<file path="src/rtl/delay_sum_beamformer.sv">
// delay_sum_beamformer: delay-and-sum of two buffered transducer channels, one beam per accepted pointer pair.
// Define BEAM_AVG_EN to output the average (A+B)>>>1 instead of the full-precision sum.
module delay_sum_beamformer #(
  parameter int PTR_LEN      = 4,
  parameter int DEPTH        = 16,
  parameter int DATA_W       = 12,
  parameter int FOCAL_POINTS = 16,
  parameter int SCAN_LINES   = 2
) (
  input  logic                      Clk,
  input  logic                      reset,
  input  logic                      line_start_in,
  input  logic                      sample_valid_in,
  input  logic signed [DATA_W-1:0]  sample_A_in,
  input  logic signed [DATA_W-1:0]  sample_B_in,
  input  logic                      focal_valid_in,
  input  logic [PTR_LEN-1:0]        transducer_A_focal_point_in,
  input  logic [PTR_LEN-1:0]        transducer_B_focal_point_in,
  output logic                      focal_ready_out,
  output logic signed [DATA_W:0]    beam_out,
  output logic                      beam_valid_out,
  output logic                      line_done_out,
  output logic                      frame_done_out
);
  localparam int FW = PTR_LEN + 1;
  localparam int BW = $clog2(FOCAL_POINTS + 1);
  localparam int LW = $clog2(SCAN_LINES + 1);
  typedef enum logic [1:0] {IDLE, FILL, ACTIVE, DRAIN} state_t;
  state_t state, state_nxt;
  logic [PTR_LEN-1:0] wr_ptr, rd_addr_a, rd_addr_b;
  logic [FW-1:0] fill_count;
  logic [BW-1:0] beam_cnt;
  logic [LW-1:0] line_cnt;
  logic signed [DATA_W-1:0] mem_a [DEPTH];
  logic signed [DATA_W-1:0] mem_b [DEPTH];
  logic signed [DATA_W-1:0] rd_a, rd_b;
  logic signed [DATA_W:0] sum, beam;
  logic wr_en, accept, last_accept, s1_valid, s1_last, s1_out, fill_done;
  assign wr_en       = sample_valid_in && state != IDLE && !line_start_in;
  assign accept      = focal_valid_in && focal_ready_out && !line_start_in;
  assign last_accept = accept && beam_cnt == BW'(FOCAL_POINTS - 1);
  assign fill_done   = fill_count == FW'(DEPTH) || (wr_en && fill_count == FW'(DEPTH - 1));
  assign rd_addr_a   = wr_ptr - PTR_LEN'(1) - transducer_A_focal_point_in;
  assign rd_addr_b   = wr_ptr - PTR_LEN'(1) - transducer_B_focal_point_in;
  assign s1_out      = s1_valid && !line_start_in;
  assign sum         = (DATA_W+1)'(rd_a) + (DATA_W+1)'(rd_b);
`ifdef BEAM_AVG_EN
  assign beam = sum >>> 1;
`else
  assign beam = sum;
`endif
  always_ff @(posedge Clk or posedge reset)
    if (reset) state <= IDLE;
    else state <= state_nxt;
  always_comb
    state_nxt = line_start_in                    ? FILL   :
                (state == FILL && fill_done)     ? ACTIVE :
                last_accept                      ? DRAIN  :
                (state == DRAIN && line_done_out) ? IDLE   : state;
  always_comb focal_ready_out = state == ACTIVE;
  // Reads sample the RAM before this cycle's write lands (read-before-write).
  always_ff @(posedge Clk) begin
    if (wr_en) begin
      mem_a[wr_ptr] <= sample_A_in;
      mem_b[wr_ptr] <= sample_B_in;
    end
    rd_a <= mem_a[rd_addr_a];
    rd_b <= mem_b[rd_addr_b];
  end
  always_ff @(posedge Clk or posedge reset)
    if (reset) begin
      wr_ptr         <= '0;
      fill_count     <= '0;
      beam_cnt       <= '0;
      line_cnt       <= '0;
      s1_valid       <= 1'b0;
      s1_last        <= 1'b0;
      beam_out       <= '0;
      beam_valid_out <= 1'b0;
      line_done_out  <= 1'b0;
      frame_done_out <= 1'b0;
    end else begin
      wr_ptr         <= line_start_in ? '0 : wr_en ? wr_ptr + 1'b1 : wr_ptr;
      fill_count     <= line_start_in ? '0 : (wr_en && fill_count != FW'(DEPTH)) ? fill_count + 1'b1 : fill_count;
      beam_cnt       <= (line_start_in || last_accept) ? '0 : accept ? beam_cnt + 1'b1 : beam_cnt;
      s1_valid       <= accept;
      s1_last        <= last_accept;
      beam_valid_out <= s1_out;
      line_done_out  <= s1_out && s1_last;
      frame_done_out <= s1_out && s1_last && line_cnt == LW'(SCAN_LINES - 1);
      if (s1_out) beam_out <= beam;
      if (s1_out && s1_last) line_cnt <= line_cnt == LW'(SCAN_LINES - 1) ? '0 : line_cnt + 1'b1;
    end
endmodule
</file>
<file path="config.mk">
export PLATFORM = ihp-sg13g2
export DESIGN_NAME = delay_sum_beamformer
export DESIGN_NICKNAME = d
export VERILOG_FILES = /design/src/rtl/delay_sum_beamformer.sv
export SDC_FILE = /design/constraint.sdc
export NUM_CORES = 1
export LEC_CHECK = 0
export BUFFER_PORTS_ARGS = -buffer_cell sg13g2_buf_2
export CORE_ASPECT_RATIO = 1.4
export CORE_UTILIZATION = 48
export CTS_BUF_LIST = sg13g2_buf_8
export DETAILED_ROUTE_END_ITERATION = 10
export PLACE_DENSITY = 0.78
export SLEW_MARGIN = 40
export SYNTH_ARGS = -nofsm -noshare
export SYNTH_HDL_FRONTEND = slang
export SYNTH_SLANG_ARGS = --single-unit
</file>
<file path="constraint.sdc">
create_clock -name Clk -period 3.59 [get_ports Clk]
set_clock_uncertainty 0.1 [all_clocks]
set_input_delay 0.1795 -clock Clk [delete_from_list [all_inputs] [get_ports Clk]]
set_output_delay 0.1795 -clock Clk [all_outputs]
set_load 0.02 [all_outputs]
</file>
# == After elaboration in Yosys (flattened, before gate mapping) ==
# Memory sizes are Yosys's and may differ from the RTL's. A register that Yosys moved wholly into a read port is not among the register bits.
# Index checks and enable logic that the tools add are counted.
# totals
register_bits,36
ram_bits,384
in_bits,37
out_inout_bits,17
elab_cells,62
mem_count,2
# op_classes
n_addsub,8
n_eq_ne,8
muxes,13
reduce_logical,20
# memory_table
memory,depth,word_bits,read_ports,rd_ports_with_merged_regs,wr,line,source
mem_a,16,12,1,1,1,34,logic signed [DATA_W-1:0] mem_a [DEPTH];
mem_b,16,12,1,1,1,35,logic signed [DATA_W-1:0] mem_b [DEPTH];
# ops
cell,n
$mux 5,4
$add 12x12->13,1
$logic_and 1x1->1,12
$add 5x1->5 const B,2
$eq 5x4->1 const B,2
$mux 2,5
$mux 4,2
$reduce_bool 2->1,4
$sub 4x4->4,2
$eq 5x5->1 const B,1
$ne 5x5->1 const B,1
$add 4x1->4 const B,1
$eq 2x1->1 const B,2
$eq 2x2->1 const B,2
$reduce_bool 4->1,1
$sub 4x1->4 const B,1
$add 2x1->2 const B,1
$logic_or 1x1->1,2
$mux 1,2
$logic_not 1->1,1

# == Logic depth before layout (Yosys ltp) ==
# Gate-level depths: netlist of run 1.
# logic_depth
ltp_word,8
depth_mapped,10
ltp_nobuf,7

# == Worst setup path before layout of run 1 ==
# Ideal clock, no wire load.
# synth_path
path_type,register -> register
from,register wr_ptr[0]
to,register rd_a[0] (read register of mem_a)
setup_time_ns,0.124
arrival_ns,1.353
required_ns,3.366
setup_slack_ns,2.013
stages_incl_launch_ff,8
path_buffers,4
synth_period_minus_slack_ns,1.577
path_cell_list,dfrbpq_1 > buf_16 > xor2_1 > buf_1 > buf_2 > buf_2 > mux4_1 > mux4_1
# synth_between
elab_chain_len,2
# synth_rtl
element,line,source
"start, declared",30,"logic [PTR_LEN-1:0] wr_ptr, rd_addr_a, rd_addr_b;"
"start signal, assigned",83,wr_ptr <= line_start_in ? '0 : wr_en ? wr_ptr + 1'b1 : wr_ptr;
$sub 4x1->4,43,assign rd_addr_a = wr_ptr - PTR_LEN'(1) - transducer_A_focal_point_in;
$sub 4x4->4,43,
"end, declared",36,"logic signed [DATA_W-1:0] rd_a, rd_b;"
# No other way between the ends.
# A chain may end at the register's enable or synchronous reset.

# == Worst setup path in the final report of run 1 ==
# layout_path
from,register state[1]
to,memory mem_b[15][2]
# layout_between
elab_chain_len,5
# layout_rtl
element,line,source
"start, declared",29,"state_t state, state_nxt;"
"start signal, assigned",54,else state <= state_nxt;
$reduce_bool 2->1,39,assign wr_en = sample_valid_in && state != IDLE && !line_start_in;
$logic_and 1x1->1 (2 in a row),39,
$mux 1,63,if (wr_en) begin
$mux 1 (not written as such),65,mem_b[wr_ptr] <= sample_B_in;
"end, declared",35,
# No other way between the ends.

==> qor.csv, run 1 <==
stage;metric;value;unit
die;starting_utilization_of_the_core_area;48.4;%
placement;dp_slack;1.33;ns
synth;post-synth-top-area-fraction;58.0;%
cells_and_area;layout-drive-gt1-share;7.18;%
cells_and_area;layout_common_cells;sg13g2_dfrbpq_1 (444), sg13g2_tiehi (408), sg13g2_mux2_1 (386), sg13g2_buf_1 (146), sg13g2_mux4_1 (120);
cts;htreeDepth;3;
setup_path;crit_path_cell_trace;o21ai_1, nor2_1, nand3_1, nor2b_1, buf_1, mux2_1;
timing;grt_setup_unrepaired;false;
placement;place_congestion;0.471;
synth;number_of_library_cell_types_mapped_by_synthesis;36;
cells_and_area;area_delta_synth_final;13.5;%
detailed_routing;route.detailed.wl_per_inst;33.9;um
synth;synth_comb_area_leader;multiplexers;
setup_path;critical_path_class;reg2reg;
timing;timing.final.max_slew_violations;0;
setup_path;max_stage_delay;0.65;ns
timing;fanout_violations;0;
synth;dominant_cell_type_by_area_after_synthesis;sg13g2_dfrbpq_1;
die;tap-cell-count;0;
synth;synth_ff_type;sg13g2_dfrbpq_1;
timing;hold_violation_total_from_the_final_report;0;
timing;achievable_clock_frequency;0.433;GHz
synth;netlist_top_cells_area;sg13g2_dfrbpq_1 (58%), sg13g2_mux2_1 (19%), sg13g2_mux4_1 (12%);
synth;syn-instance-count;1377;
detailed_routing;drtIter0Drc;496;
cells_and_area;antenna-diode-count;0;
cts;cts_tree;built;
cells_and_area;mostFrequentLayoutCell;sg13g2_dfrbpq_1;
timing;worst_case_headroom_to_the_max_slew_limit;67.5;%
die;floorplan.die_area;99200;um2
timing;timing.final.crit_period;2.31;ns
synth;syn-cell-area;37500;um2
cts;root_buffer;sg13g2_buf_8;
global_route;grt-ovfl-total;0;
cts;clock_latency;0.32;ns
detailed_routing;finalWirelength;65.2;mm
cts;clock_path_buffers;3;
setup_path;cell_with_the_largest_stage_delay_on_the_worst_path;sg13g2_nor2b_1;
cts;cts.reportedPaths.clkPinSlew;0.03;ns
synth;post_synth.cell_area_avg;27.2;um2
die;core_region_area;77500;um2
synth;synth.mux.area_fraction;30.9;%
global_route;grt_antenna_before_repair;0;
job;timing.max_cap.violations;0;
placement;port_buffers;53;
synth;synth_seq_cells;444;
global_route;grt_first_pass_wirelength;97.8;mm
synth;xor_and_xnor_area_share_after_synthesis;1.82;%
setup_path;timing.critical_path.from_type;register;
detailed_routing;drt_pre_antenna_iters;4;
timing;final-setup-viol-count;0;
cells_and_area;fillCellCount;3860;
timing;final_setup_slack_of_the_worst_path;1.28;ns
outcome;status;complete, no violations;
cts;cts-buffers-inserted;65;
die;std_cell_rows;87;
global_route;via_count_of_the_first_global_routing_pass;12700;
pwr;p_per_area;268;nW/um2
setup_path;endpoint_kind;register;
synth;synth_compound_area_share;1.46;%
setup_path;timing.critical_path.arrival;2.41;ns
cts;cts_resized;0;
die;io_pins;54;
synth;ys.warnings.count;1;
hold_path;hold_class;in2reg;
die;die_w;271;um
setup_path;worst-path-max-fanout;8;
placement;detailed_place_hpwl;49.7;mm
detailed_routing;count_of_unresolved_drc_violations_after_routing;0;
cells_and_area;finish.net_count;1959;
detailed_routing;route.vias.total;11800;
global_route;largest_net_degree_at_the_start_of_global_routing;9;
synth;yosysSeqAreaShare;58.0;%
die;chip_height;366;um
synth;synth-simple-area-share;3.62;%
global_route;globalRouteTotalUtil;8.61;%
pwr;vdd_ir_drop_max;2.44;mV
timing;fin_setup_tns;0;ns
timing;fin_crit_sh;64.4;%
cts;clkSinkCount;444;
detailed_routing;route.antenna.remaining_nets;0;
timing;worstMarginPinSlew;0.814;ns
setup_path;crit_required;3.69;ns
pwr;leakagePower;2440;nW
detailed_routing;drt-vias-per-instance;6.14;
## sequential cells by signal, indices dropped and copies added, names as in the netlist, 4 cells and up
register,cells
beam_out,13
mem_a,192
beam_cnt,5
mem_b,192
rd_b,12
wr_ptr,4
rd_a,12
fill_count,5
## final cells by class
cell class | instances | area, um2 | area share [%]
flip-flops and latches | 444 | 21800 | 51.1
tie cells | 408 | 2960 | 6.96
clock inverters | 1 | 5.44 | 0.0128
multi-input cells | 758 | 14200 | 33.3
clock buffers | 66 | 1560 | 3.66
repair buffers | 232 | 2030 | 4.76
inverters | 13 | 72.6 | 0.171
## what timing repair did
action                                  4_1_cts  5_1_grt
setup buffers                                 0        0
hold buffers                                 20        1
endpoints found under the setup margin        0        0
hold endpoints to repair                     59        1
## worst max-delay path: cells and delay by family (launching register included)
family	cells	cell delay, ns
compound gates	1	0.17
mux	1	0.24
flops	1	0.23
simple gates	3	0.99
buf+inv	1	0.45
## path summary, 6_finish.rpt
| check | startpoint | to | slack [ns] | cells after the start |
|---|---|---|---|---|
| max | state[1] | mem_b[15][2] | 1.28 | 6 |
| min | sample_A_in[0] | mem_a[9][0] | 0.03 | 2 |
| max in group asynchronous | reset | wr_ptr[3] | 2.81 | 4 |
| min reg2reg | line_cnt[1] | frame_done_out | 0.15 | 1 |
| min in group asynchronous | reset | frame_done_out | 0.06 | 2 |
| max reg2reg | state[1] | mem_b[15][2] | 1.28 | 6 |
## cells by family after synthesis
logic type	after synthesis
flops	444
compound gates	53
other cells	1
buf+inv	174
simple gates	152
mux	506
xor+xnor	47
## through the flow
stage          instances  instance area (um2)  hold WS, ns  total power, mW  utilization (%)
4_1_cts             1921                42500    0.0000486             11.4             54.9
3_5_place_dp        1834                40600        0.144             8.91             52.4
6_report            1922                42500       0.0307             11.4             54.9
5_1_grt             1922                42500    0.0000809             11.7             54.9
3_3_place_gp        1834                40600        0.142             8.88             52.4
2_1_floorplan       1784                40400        0.130             8.64                -
## synthesized netlist by cell type, types with 14 or more instances
library cell / number
sg13g2_nand2_1: 27
sg13g2_xnor2_1: 32
sg13g2_mux2_1: 386
sg13g2_a21oi_1: 14
sg13g2_nor2_1: 37
sg13g2_dfrbpq_1: 444
sg13g2_o21ai_1: 21
sg13g2_buf_1: 82
sg13g2_buf_2: 65
sg13g2_xor2_1: 15
sg13g2_and2_1: 29
sg13g2_mux4_1: 120
## layer usage
metal	part of all wire (%)	wire, um	vias to the layer above	GRT usage, %
Metal5	0	0	-	0
Metal2	58	37600	5492	23.3
Metal1	-	-	6137	-
Metal4	3.3	2130	0	0.108
Metal3	39	25500	169	12.2
## where the power goes
part	switching [mW]	internal, mW
registers	0.206	7.27
clock network	1.18	1.35
logic	0.507	0.886
total	1.89	9.51
Power figures use the tool's default switching activity.
==> run 2: changes to the inputs <==
Settings changed: ABC_AREA from default to 1, PLACE_DENSITY 0.78 to 0.8.
Clock period 3.59 ns to 1.9 ns, I/O delays scaled along.
==> run 2 against run 1 <==
Sequential share of layout area shrank 2.7 points. Global-route usage increased by 0.62 points. Clock-buffer cell count is 1 lower. Die area is 4.0% higher. Critical path depth grew 7. Utilization increased by 0.48 points. Critical endpoint is now rd_a[10].
==> qor.csv, run 2 <==
stage;metric;value;unit;change
outcome;status;complete, no violations;;
detailed_routing;count_of_unresolved_drc_violations_after_routing;0;;unchanged
setup_path;timing.critical_path.depth;13;;+7
global_route;globalRouteTotalUtil;9.23;%;+0.62 points
setup_path;timing.reg2reg.worst_path_depth;13;;+7
setup_path;cell_with_the_largest_stage_delay_on_the_worst_path;sg13g2_dfrbpq_1;;
hold_path;hold_class;in2reg;;
timing;final-setup-viol-count;0;;unchanged
synth;most_instantiated_library_cell_after_synthesis;sg13g2_o21ai_1;;
cells_and_area;top_regs;mem_a (192), mem_b (192), beam_out (13);;
die;core_region_area;81100;um2;+4.6%
pwr;leakagePower;2480;nW;+1.7%
detailed_routing;drt-vias-per-instance;5.89;;-4.1%
synth;synth.mux.area_fraction;3.33;%;-28 points
detailed_routing;route.antenna.remaining_nets;0;;unchanged
cts;clkSinkCount;444;;unchanged
die;chip_height;373;um;+2.0%
placement;postPlaceCellArea;42900;um2;+5.5%
timing;timing.final.crit_period;1.79;ns;-0.521 ns
timing;grt_setup_unrepaired;false;;
timing;timing.final.max_slew_violations;0;;unchanged
cts;root_buffer;sg13g2_buf_8;;
timing;worst_case_headroom_to_the_max_slew_limit;84.5;%;+17 points
cells_and_area;finish.net_count;3046;;+55%
synth;synth_seq_cells;444;;unchanged
setup_path;worstPathBufferInverterCount;4;;+3
global_route;largest_net_degree_at_the_start_of_global_routing;9;;unchanged
hold_path;worstHoldPathCells;3;;+1
timing;fin_crit_sh;94.2;%;+30 points
job;timing.max_cap.violations;0;;unchanged
timing;final_setup_slack_of_the_worst_path;0.111;ns;-1.17 ns
cells_and_area;area_delta_synth_final;14.5;%;
placement;port_buffers;53;;unchanged
timing;hold_violation_total_from_the_final_report;0;;unchanged
die;io_pins;54;;unchanged
pwr;vdd_ir_drop_max;17.9;mV;+630%
synth;syn-cell-area;39200;um2;+4.5%
die;tap-cell-count;0;;unchanged
cells_and_area;fillCellCount;4402;;+14%
detailed_routing;drtIter0Drc;1078;;+120%
setup_path;worst-path-max-fanout;8;;unchanged
cells_and_area;antenna-diode-count;0;;unchanged
detailed_routing;drt_pre_antenna_iters;7;;+3
setup_path;critical_path_class;reg2reg;;
die;std_cell_rows;89;;+2.3%
cells_and_area;final-seq-area;21800;um2;unchanged
cts;cts_tree;built;;
synth;ys.warnings.count;1;;unchanged
synth;synth_common_cells;sg13g2_o21ai_1 (495), sg13g2_nand2_1 (459), sg13g2_dfrbpq_1 (444);;
setup_path;endpoint_kind;register;;
placement;detailed_place_hpwl;56.7;mm;+14%
placement;place_congestion;0.466;;-1.1%
synth;number_of_library_cell_types_mapped_by_synthesis;32;;-11%
detailed_routing;route.vias.total;17700;;+50%
cells_and_area;layout-drive-gt1-share;6.85;%;-0.33 points
synth;syn-instance-count;2332;;+69%
global_route;grt-ovfl-total;0;;unchanged
synth;synth_ff_type;sg13g2_dfrbpq_1;;
cells_and_area;area_of_the_multi_input_gates;14600;um2;+3.4%
global_route;grt_first_pass_wirelength;114;mm;+17%
synth;netlist_top_cells_area;sg13g2_dfrbpq_1 (56%), sg13g2_o21ai_1 (11%), sg13g2_nand2_1 (8.5%);;
setup_path;timing.critical_path.arrival;1.89;ns;-0.52 ns
die;die_w;276;um;+1.9%
synth;post_synth.cell_area_avg;16.8;um2;-38%
global_route;grt_antenna_before_repair;0;;unchanged
cts;cts-buffers-inserted;65;;unchanged
die;floorplan.die_area;103000;um2;+4.0%
timing;worstMarginPinSlew;0.389;ns;-0.425 ns
detailed_routing;route.detailed.wl_per_inst;24.3;um;-28%
cts;htreeDepth;3;;unchanged
cts;clock_path_buffers;3;;unchanged
die;starting_utilization_of_the_core_area;48.3;%;about the same
placement;dp_slack;0.0954;ns;-1.24 ns
cts;cts.reportedPaths.clkPinSlew;0.03;ns;about the same
cells_and_area;layout_common_cells;sg13g2_o21ai_1 (495), sg13g2_nand2_1 (459), sg13g2_dfrbpq_1 (444), sg13g2_tiehi (408), sg13g2_buf_1 (272);;
synth;synth-simple-area-share;16.2;%;+13 points
timing;fin_setup_tns;0;ns;unchanged
timing;fanout_violations;0;;unchanged
setup_path;timing.critical_path.from_type;register;;
synth;synth_compound_area_share;16.6;%;+15 points
cells_and_area;post-route-cell-area;44900;um2;+5.5%
global_route;via_count_of_the_first_global_routing_pass;17200;;+35%
setup_path;max_stage_delay;0.21;ns;-0.44 ns
synth;post-synth-top-area-fraction;55.5;%;-2.5 points
setup_path;critPathTopFamily;buffers and inverters;;
synth;dominant_cell_type_by_area_after_synthesis;sg13g2_dfrbpq_1;;
cts;clock_latency;0.32;ns;about the same
synth;xor_and_xnor_area_share_after_synthesis;1.26;%;-0.56 points
pwr;p_per_area;573;nW/um2;+110%
detailed_routing;finalWirelength;73.0;mm;+12%
synth;yosysSeqAreaShare;55.5;%;-2.5 points
synth;synth_comb_area_leader;compound AO/OA/AOI/OAI gates;;
cells_and_area;mostFrequentLayoutCell;sg13g2_o21ai_1;;
setup_path;crit_path_cell_trace;nand2_2, inv_4, nor2_2, xnor2_1, xnor2_1, buf_8, buf_2, buf_1, nand2b_1, o21ai_1, nand2_1, o21ai_1, mux2_1;;
setup_path;crit_required;2.00;ns;-1.69 ns
timing;achievable_clock_frequency;0.559;GHz;+29%
run 2: cell count changes after synthesis, moves of 29 or more:
| cell | delta |
|---|---|
| sg13g2_a21oi_1 | +199 |
| sg13g2_buf_1 | +40 |
| sg13g2_nand2b_1 | +38 |
| sg13g2_mux2_1 | -314 |
| sg13g2_nor2b_1 | +137 |
| sg13g2_mux4_1 | -120 |
| sg13g2_inv_1 | +46 |
| sg13g2_nand2_1 | +432 |
| sg13g2_o21ai_1 | +474 |
| sg13g2_buf_2 | -30 |
| sg13g2_nor2_1 | +49 |
| sg13g2_and2_1 | -29 |
run 2: report_power, final:
part | internal [mW] | switching (mW)
sequential | 14.1 | 0.392
clock | 2.52 | 2.23
combinational | 2.79 | 3.63
total | 19.5 | 6.26
run 2: kinds of logic (layout without fill, tap and decap cells):
family | after synthesis | count (layout)
and+or+nand+nor | 802 | 802
AOI/OAI and AO/OA | 713 | 713
DFF | 444 | 444
buffers and inverters | 266 | 535
muxes | 72 | 72
xor gates and xnor gates | 34 | 34
other | 1 | 408
run 2: through the flow:
| stage | utilization (%) | hold WS, ns | power (mW) | instances |
|---|---|---|---|---|
| after floorplan | - | 0.103 | 20.4 | 2739 |
| after global placement | 52.9 | 0.156 | 20.7 | 2914 |
| after detailed placement | 52.9 | 0.175 | 20.9 | 2914 |
| after CTS | 55.3 | 0.0120 | 25.6 | 3005 |
| after global routing | 55.4 | 0.0151 | 26.7 | 3008 |
| final | 55.4 | 0.0358 | 25.7 | 3008 |
run 2: routing by layer:
metal | track usage (%) | part of all wire, % | wire length (um)
Metal5 | 0 | 0.014 | 10
Metal4 | 0.436 | 5.6 | 4090
Metal3 | 12.2 | 38 | 27500
Metal2 | 25.8 | 57 | 41300
run 2: path summary, 6_finish.rpt:
check / startpoint / endpoint / slack (ns)
max in group asynchronous: reset / beam_valid_out / 0.79
hold reg to reg: line_cnt[1] / line_cnt[1] / 0.18
min in group asynchronous: reset / beam_cnt[3] / 0.38
setup / recovery: wr_ptr[1] / rd_a[10] / 0.11
hold / removal: sample_B_in[3] / mem_b[8][3] / 0.04
setup reg to reg: wr_ptr[1] / rd_a[10] / 0.11
run 2: what timing repair did:
action	in CTS	in global routing
hold endpoints to repair	61	0
endpoints found under the setup margin	0	26
hold buffers	25	0
setup buffers	0	3
gates resized for setup	0	9
run 2: cell type report:
type | count | area share [%]
clock buffers | 65 | 3.42
repair buffers | 409 | 8.12
clock inverters | 1 | 0.0243
inverters | 60 | 0.744
flip-flops and latches | 444 | 48.5
multi-input cells | 1621 | 32.6
tie cells | 408 | 6.60
run 2: worst reg2reg max path: cells and delay by family, from the launching register on:
kind                   cells  stage delay, ns
AO/OA/AOI/OAI              2            0.09
multiplexers               1            0.11
flip-flops                 1            0.21
buffers and inverters      4            0.45
XOR/XNOR                   2            0.35
AND/OR/NAND/NOR            4            0.35
==> run 3: changes to the inputs <==
==> constraint.sdc (replaced) <==
create_clock -name Clk -period 1.9 [get_ports Clk]
set_clock_uncertainty 0.1 [all_clocks]
set_input_delay 0.19 -clock Clk [delete_from_list [all_inputs] [get_ports Clk]]
set_output_delay 0.19 -clock Clk [all_outputs]
set_load 0.02 [all_outputs]
==> run 3 against run 2 <==
Register-to-register slack worse by 0.07 ns. Maximum frequency down 4.0%. Via count up 0.51%. Largest power group unchanged. Final cell count down 0.33%. Worst setup slack worse by 0.074 ns. Combinational power down 0.8%. Critical path depth unchanged. Routed wire length up 1.4%. Sequential share of layout area up 0.19 points. Worst hold slack worse by 0.0069 ns. Global-route usage up 0.10 points. Utilization down 0.20 points.
==> qor.csv, run 3 (synthesis gave the netlist of run 2 again) <==
stage;metric;value;unit;change
outcome;status;complete, no violations;;
detailed_routing;route.detailed.wl_per_inst;24.7;um;+1.7%
pwr;leakagePower;2490;nW;+0.40%
setup_path;max_stage_delay;0.22;ns;about the same
timing;fin_crit_sh;98.1;%;+3.9 points
timing;fanout_violations;0;;unchanged
setup_path;timing.critical_path.from_type;register;;
detailed_routing;drt-vias-per-instance;5.93;;+0.84%
timing;worst_case_headroom_to_the_max_slew_limit;81.2;%;-3.3 points
setup_path;critPathTopFamily;buffers and inverters;;
detailed_routing;route.vias.total;17800;;+0.51%
die;io_pins;54;;unchanged
detailed_routing;count_of_unresolved_drc_violations_after_routing;0;;unchanged
cts;clock_latency;0.32;ns;about the same
setup_path;rrSetupSlack;0.04;ns;-0.07 ns
cts;htreeDepth;3;;unchanged
cells_and_area;layout_common_cells;sg13g2_o21ai_1 (495), sg13g2_nand2_1 (459), sg13g2_dfrbpq_1 (442), sg13g2_tiehi (408), sg13g2_buf_1 (262);;
placement;dp_slack;0.0137;ns;-0.0816 ns
timing;achievable_clock_frequency;0.537;GHz;-4.0%
cts;clock_path_buffers;3;;unchanged
placement;postPlaceCellArea;42800;um2;-0.11%
detailed_routing;drt_pre_antenna_iters;7;;unchanged
cells_and_area;fillCellCount;4388;;-0.32%
timing;worst_hold_margin;0.0290;ns;-0.00686 ns
timing;hold_violation_total_from_the_final_report;0;;unchanged
cells_and_area;antenna-diode-count;0;;unchanged
global_route;globalRouteTotalUtil;9.33;%;+0.10 points
die;std_cell_rows;89;;unchanged
timing;final-setup-viol-count;0;;unchanged
setup_path;timing.critical_path.arrival;1.96;ns;+0.07 ns
setup_path;worstPathBufferInverterCount;4;;unchanged
cells_and_area;final-seq-area;21800;um2;about the same
die;core_region_area;81100;um2;unchanged
hold_path;hold_class;in2reg;;
pwr;vdd_ir_drop_max;12.4;mV;-31%
hold_path;timing.hold.worst_endpoint;mem_a[9][4];;
global_route;via_count_of_the_first_global_routing_pass;17000;;-0.74%
timing;timing.final.crit_period;1.86;ns;+0.0743 ns
hold_path;worstHoldPathCells;3;;unchanged
setup_path;timing.reg2reg.worst_path_depth;13;;unchanged
cts;cts.reportedPaths.clkPinSlew;0.03;ns;about the same
die;floorplan.die_area;103000;um2;unchanged
die;tap-cell-count;0;;unchanged
global_route;grt_antenna_before_repair;0;;unchanged
cells_and_area;fin_util;55.2;%;-0.20 points
timing;final_setup_slack_of_the_worst_path;0.0363;ns;-0.0743 ns
cells_and_area;top_regs;mem_a (192), mem_b (192), beam_out (13);;
cells_and_area;area_delta_synth_final;14.1;%;
cts;root_buffer;sg13g2_buf_8;;
cells_and_area;post-route-cell-area;44700;um2;-0.37%
global_route;largest_net_degree_at_the_start_of_global_routing;9;;unchanged
setup_path;cell_with_the_largest_stage_delay_on_the_worst_path;sg13g2_dfrbpq_2;;
setup_path;reg2reg_to;rd_b[8];;
setup_path;worst-path-max-fanout;8;;unchanged
pwr;p_per_area;575;nW/um2;+0.30%
cts;clkSinkCount;444;;unchanged
cells_and_area;mostFrequentLayoutCell;sg13g2_o21ai_1;;
placement;detailed_place_hpwl;57.2;mm;+0.80%
detailed_routing;drtIter0Drc;1217;;+13%
placement;place_congestion;0.488;;+4.8%
die;die_w;276;um;unchanged
setup_path;crit_path_cell_trace;nand2_2, inv_4, nor2_2, xnor2_1, buf_1, nand2_2, o21ai_1, xnor2_1, buf_8, buf_1, nand2_1, o21ai_1, mux2_1;;
cells_and_area;finish.net_count;3036;;-0.33%
detailed_routing;metal4_routed_wirelength;4.64;mm;+13%
setup_path;reg_to_reg_start;wr_ptr[0];;
setup_path;endpoint_kind;register;;
cells_and_area;layout-drive-gt1-share;7.27;%;+0.42 points
placement;port_buffers;53;;unchanged
setup_path;critical_path_class;reg2reg;;
detailed_routing;route.antenna.remaining_nets;0;;unchanged
die;starting_utilization_of_the_core_area;48.3;%;unchanged
hold_path;hold_path.startpoint;sample_A_in[4];;
timing;grt_setup_unrepaired;true;;
cells_and_area;area_of_the_multi_input_gates;14600;um2;about the same
global_route;grt_first_pass_wirelength;115;mm;+0.76%
timing;worstMarginPinSlew;0.471;ns;+0.0816 ns
global_route;grt-ovfl-total;0;;unchanged
setup_path;crit_required;2.00;ns;about the same
timing;timing.final.max_slew_violations;0;;unchanged
die;chip_height;373;um;unchanged
cts;cts_tree;built;;
detailed_routing;metal2Wirelength;41.3;mm;-0.15%
job;timing.max_cap.violations;0;;unchanged
cts;cts-buffers-inserted;65;;unchanged
detailed_routing;metal3_length;28.0;mm;+1.8%
detailed_routing;finalWirelength;74.0;mm;+1.4%
[run 3: worst max path at each step]
| stage | startpoint | endpoint | slack, ns | cells past startpoint |
|---|---|---|---|---|
| after detailed placement | wr_ptr[0] | rd_a[4] | 0.01 | 13 |
| after floorplan | wr_ptr[0] | rd_a[10] | 0.35 | 11 |
| after global routing | wr_ptr[0] | rd_a[4] | -0.05 | 13 |
| final | wr_ptr[0] | rd_b[8] | 0.04 | 13 |
| after CTS | wr_ptr[0] | rd_a[4] | 0.006 | 13 |
| after global placement | wr_ptr[0] | rd_a[4] | 0.05 | 13 |
[run 3: layout make-up]
type,count,area share (%)
flip-flops and latches,444,48.7
multi-input cells,1621,32.7
repair buffers,399,7.78
tie cells,408,6.62
clock buffers,65,3.43
inverters,60,0.747
clock inverters,1,0.0243
[run 3: where the power goes]
part	switching (mW)	total, mW	internal [mW]
combinational	3.66	6.38	2.72
sequential	0.393	14.5	14.1
clock	2.25	4.78	2.52
total	6.31	25.7	19.4
[run 3: metrics by stage]
stage / TNS [ns] / total power [mW] / std cells
finish: 0 / 25.7 / 2998
global route: -0.289 / 26.7 / 2998
CTS: 0 / 25.5 / 2991
detailed placement: 0 / 20.8 / 2911
global placement: 0 / 20.5 / 2911
floorplan: 0 / 20.4 / 2739
[run 3: repair_timing]
action,4_1_cts,5_1_grt
resized for setup,0,16
setup buffers,0,7
endpoints found under the setup margin,0,30
hold buffers,14,0
endpoints found under the hold margin,24,0
[run 3: worst reg2reg max path, stage delays in order (launching register included)]
cell	delay (ns)
sg13g2_dfrbpq_2	0.22
sg13g2_nand2_2	0.08
sg13g2_inv_4	0.04
sg13g2_nor2_2	0.14
sg13g2_xnor2_1	0.17
sg13g2_buf_1	0.11
sg13g2_nand2_2	0.04
sg13g2_o21ai_1	0.08
sg13g2_xnor2_1	0.16
sg13g2_buf_8	0.12
sg13g2_buf_1	0.16
sg13g2_nand2_1	0.10
sg13g2_o21ai_1	0.08
sg13g2_mux2_1	0.14
[run 3: per-layer routing]
| metal | GRT usage (%) | share of wire, % | vias to the layer above |
|---|---|---|---|
| Metal4 | 0.667 | 6.3 | 4 |
| Metal2 | 25.6 | 56 | 8170 |
| Metal3 | 12.5 | 38 | 621 |
| Metal5 | 0 | 0.054 | - |
| Metal1 | - | - | 8998 |
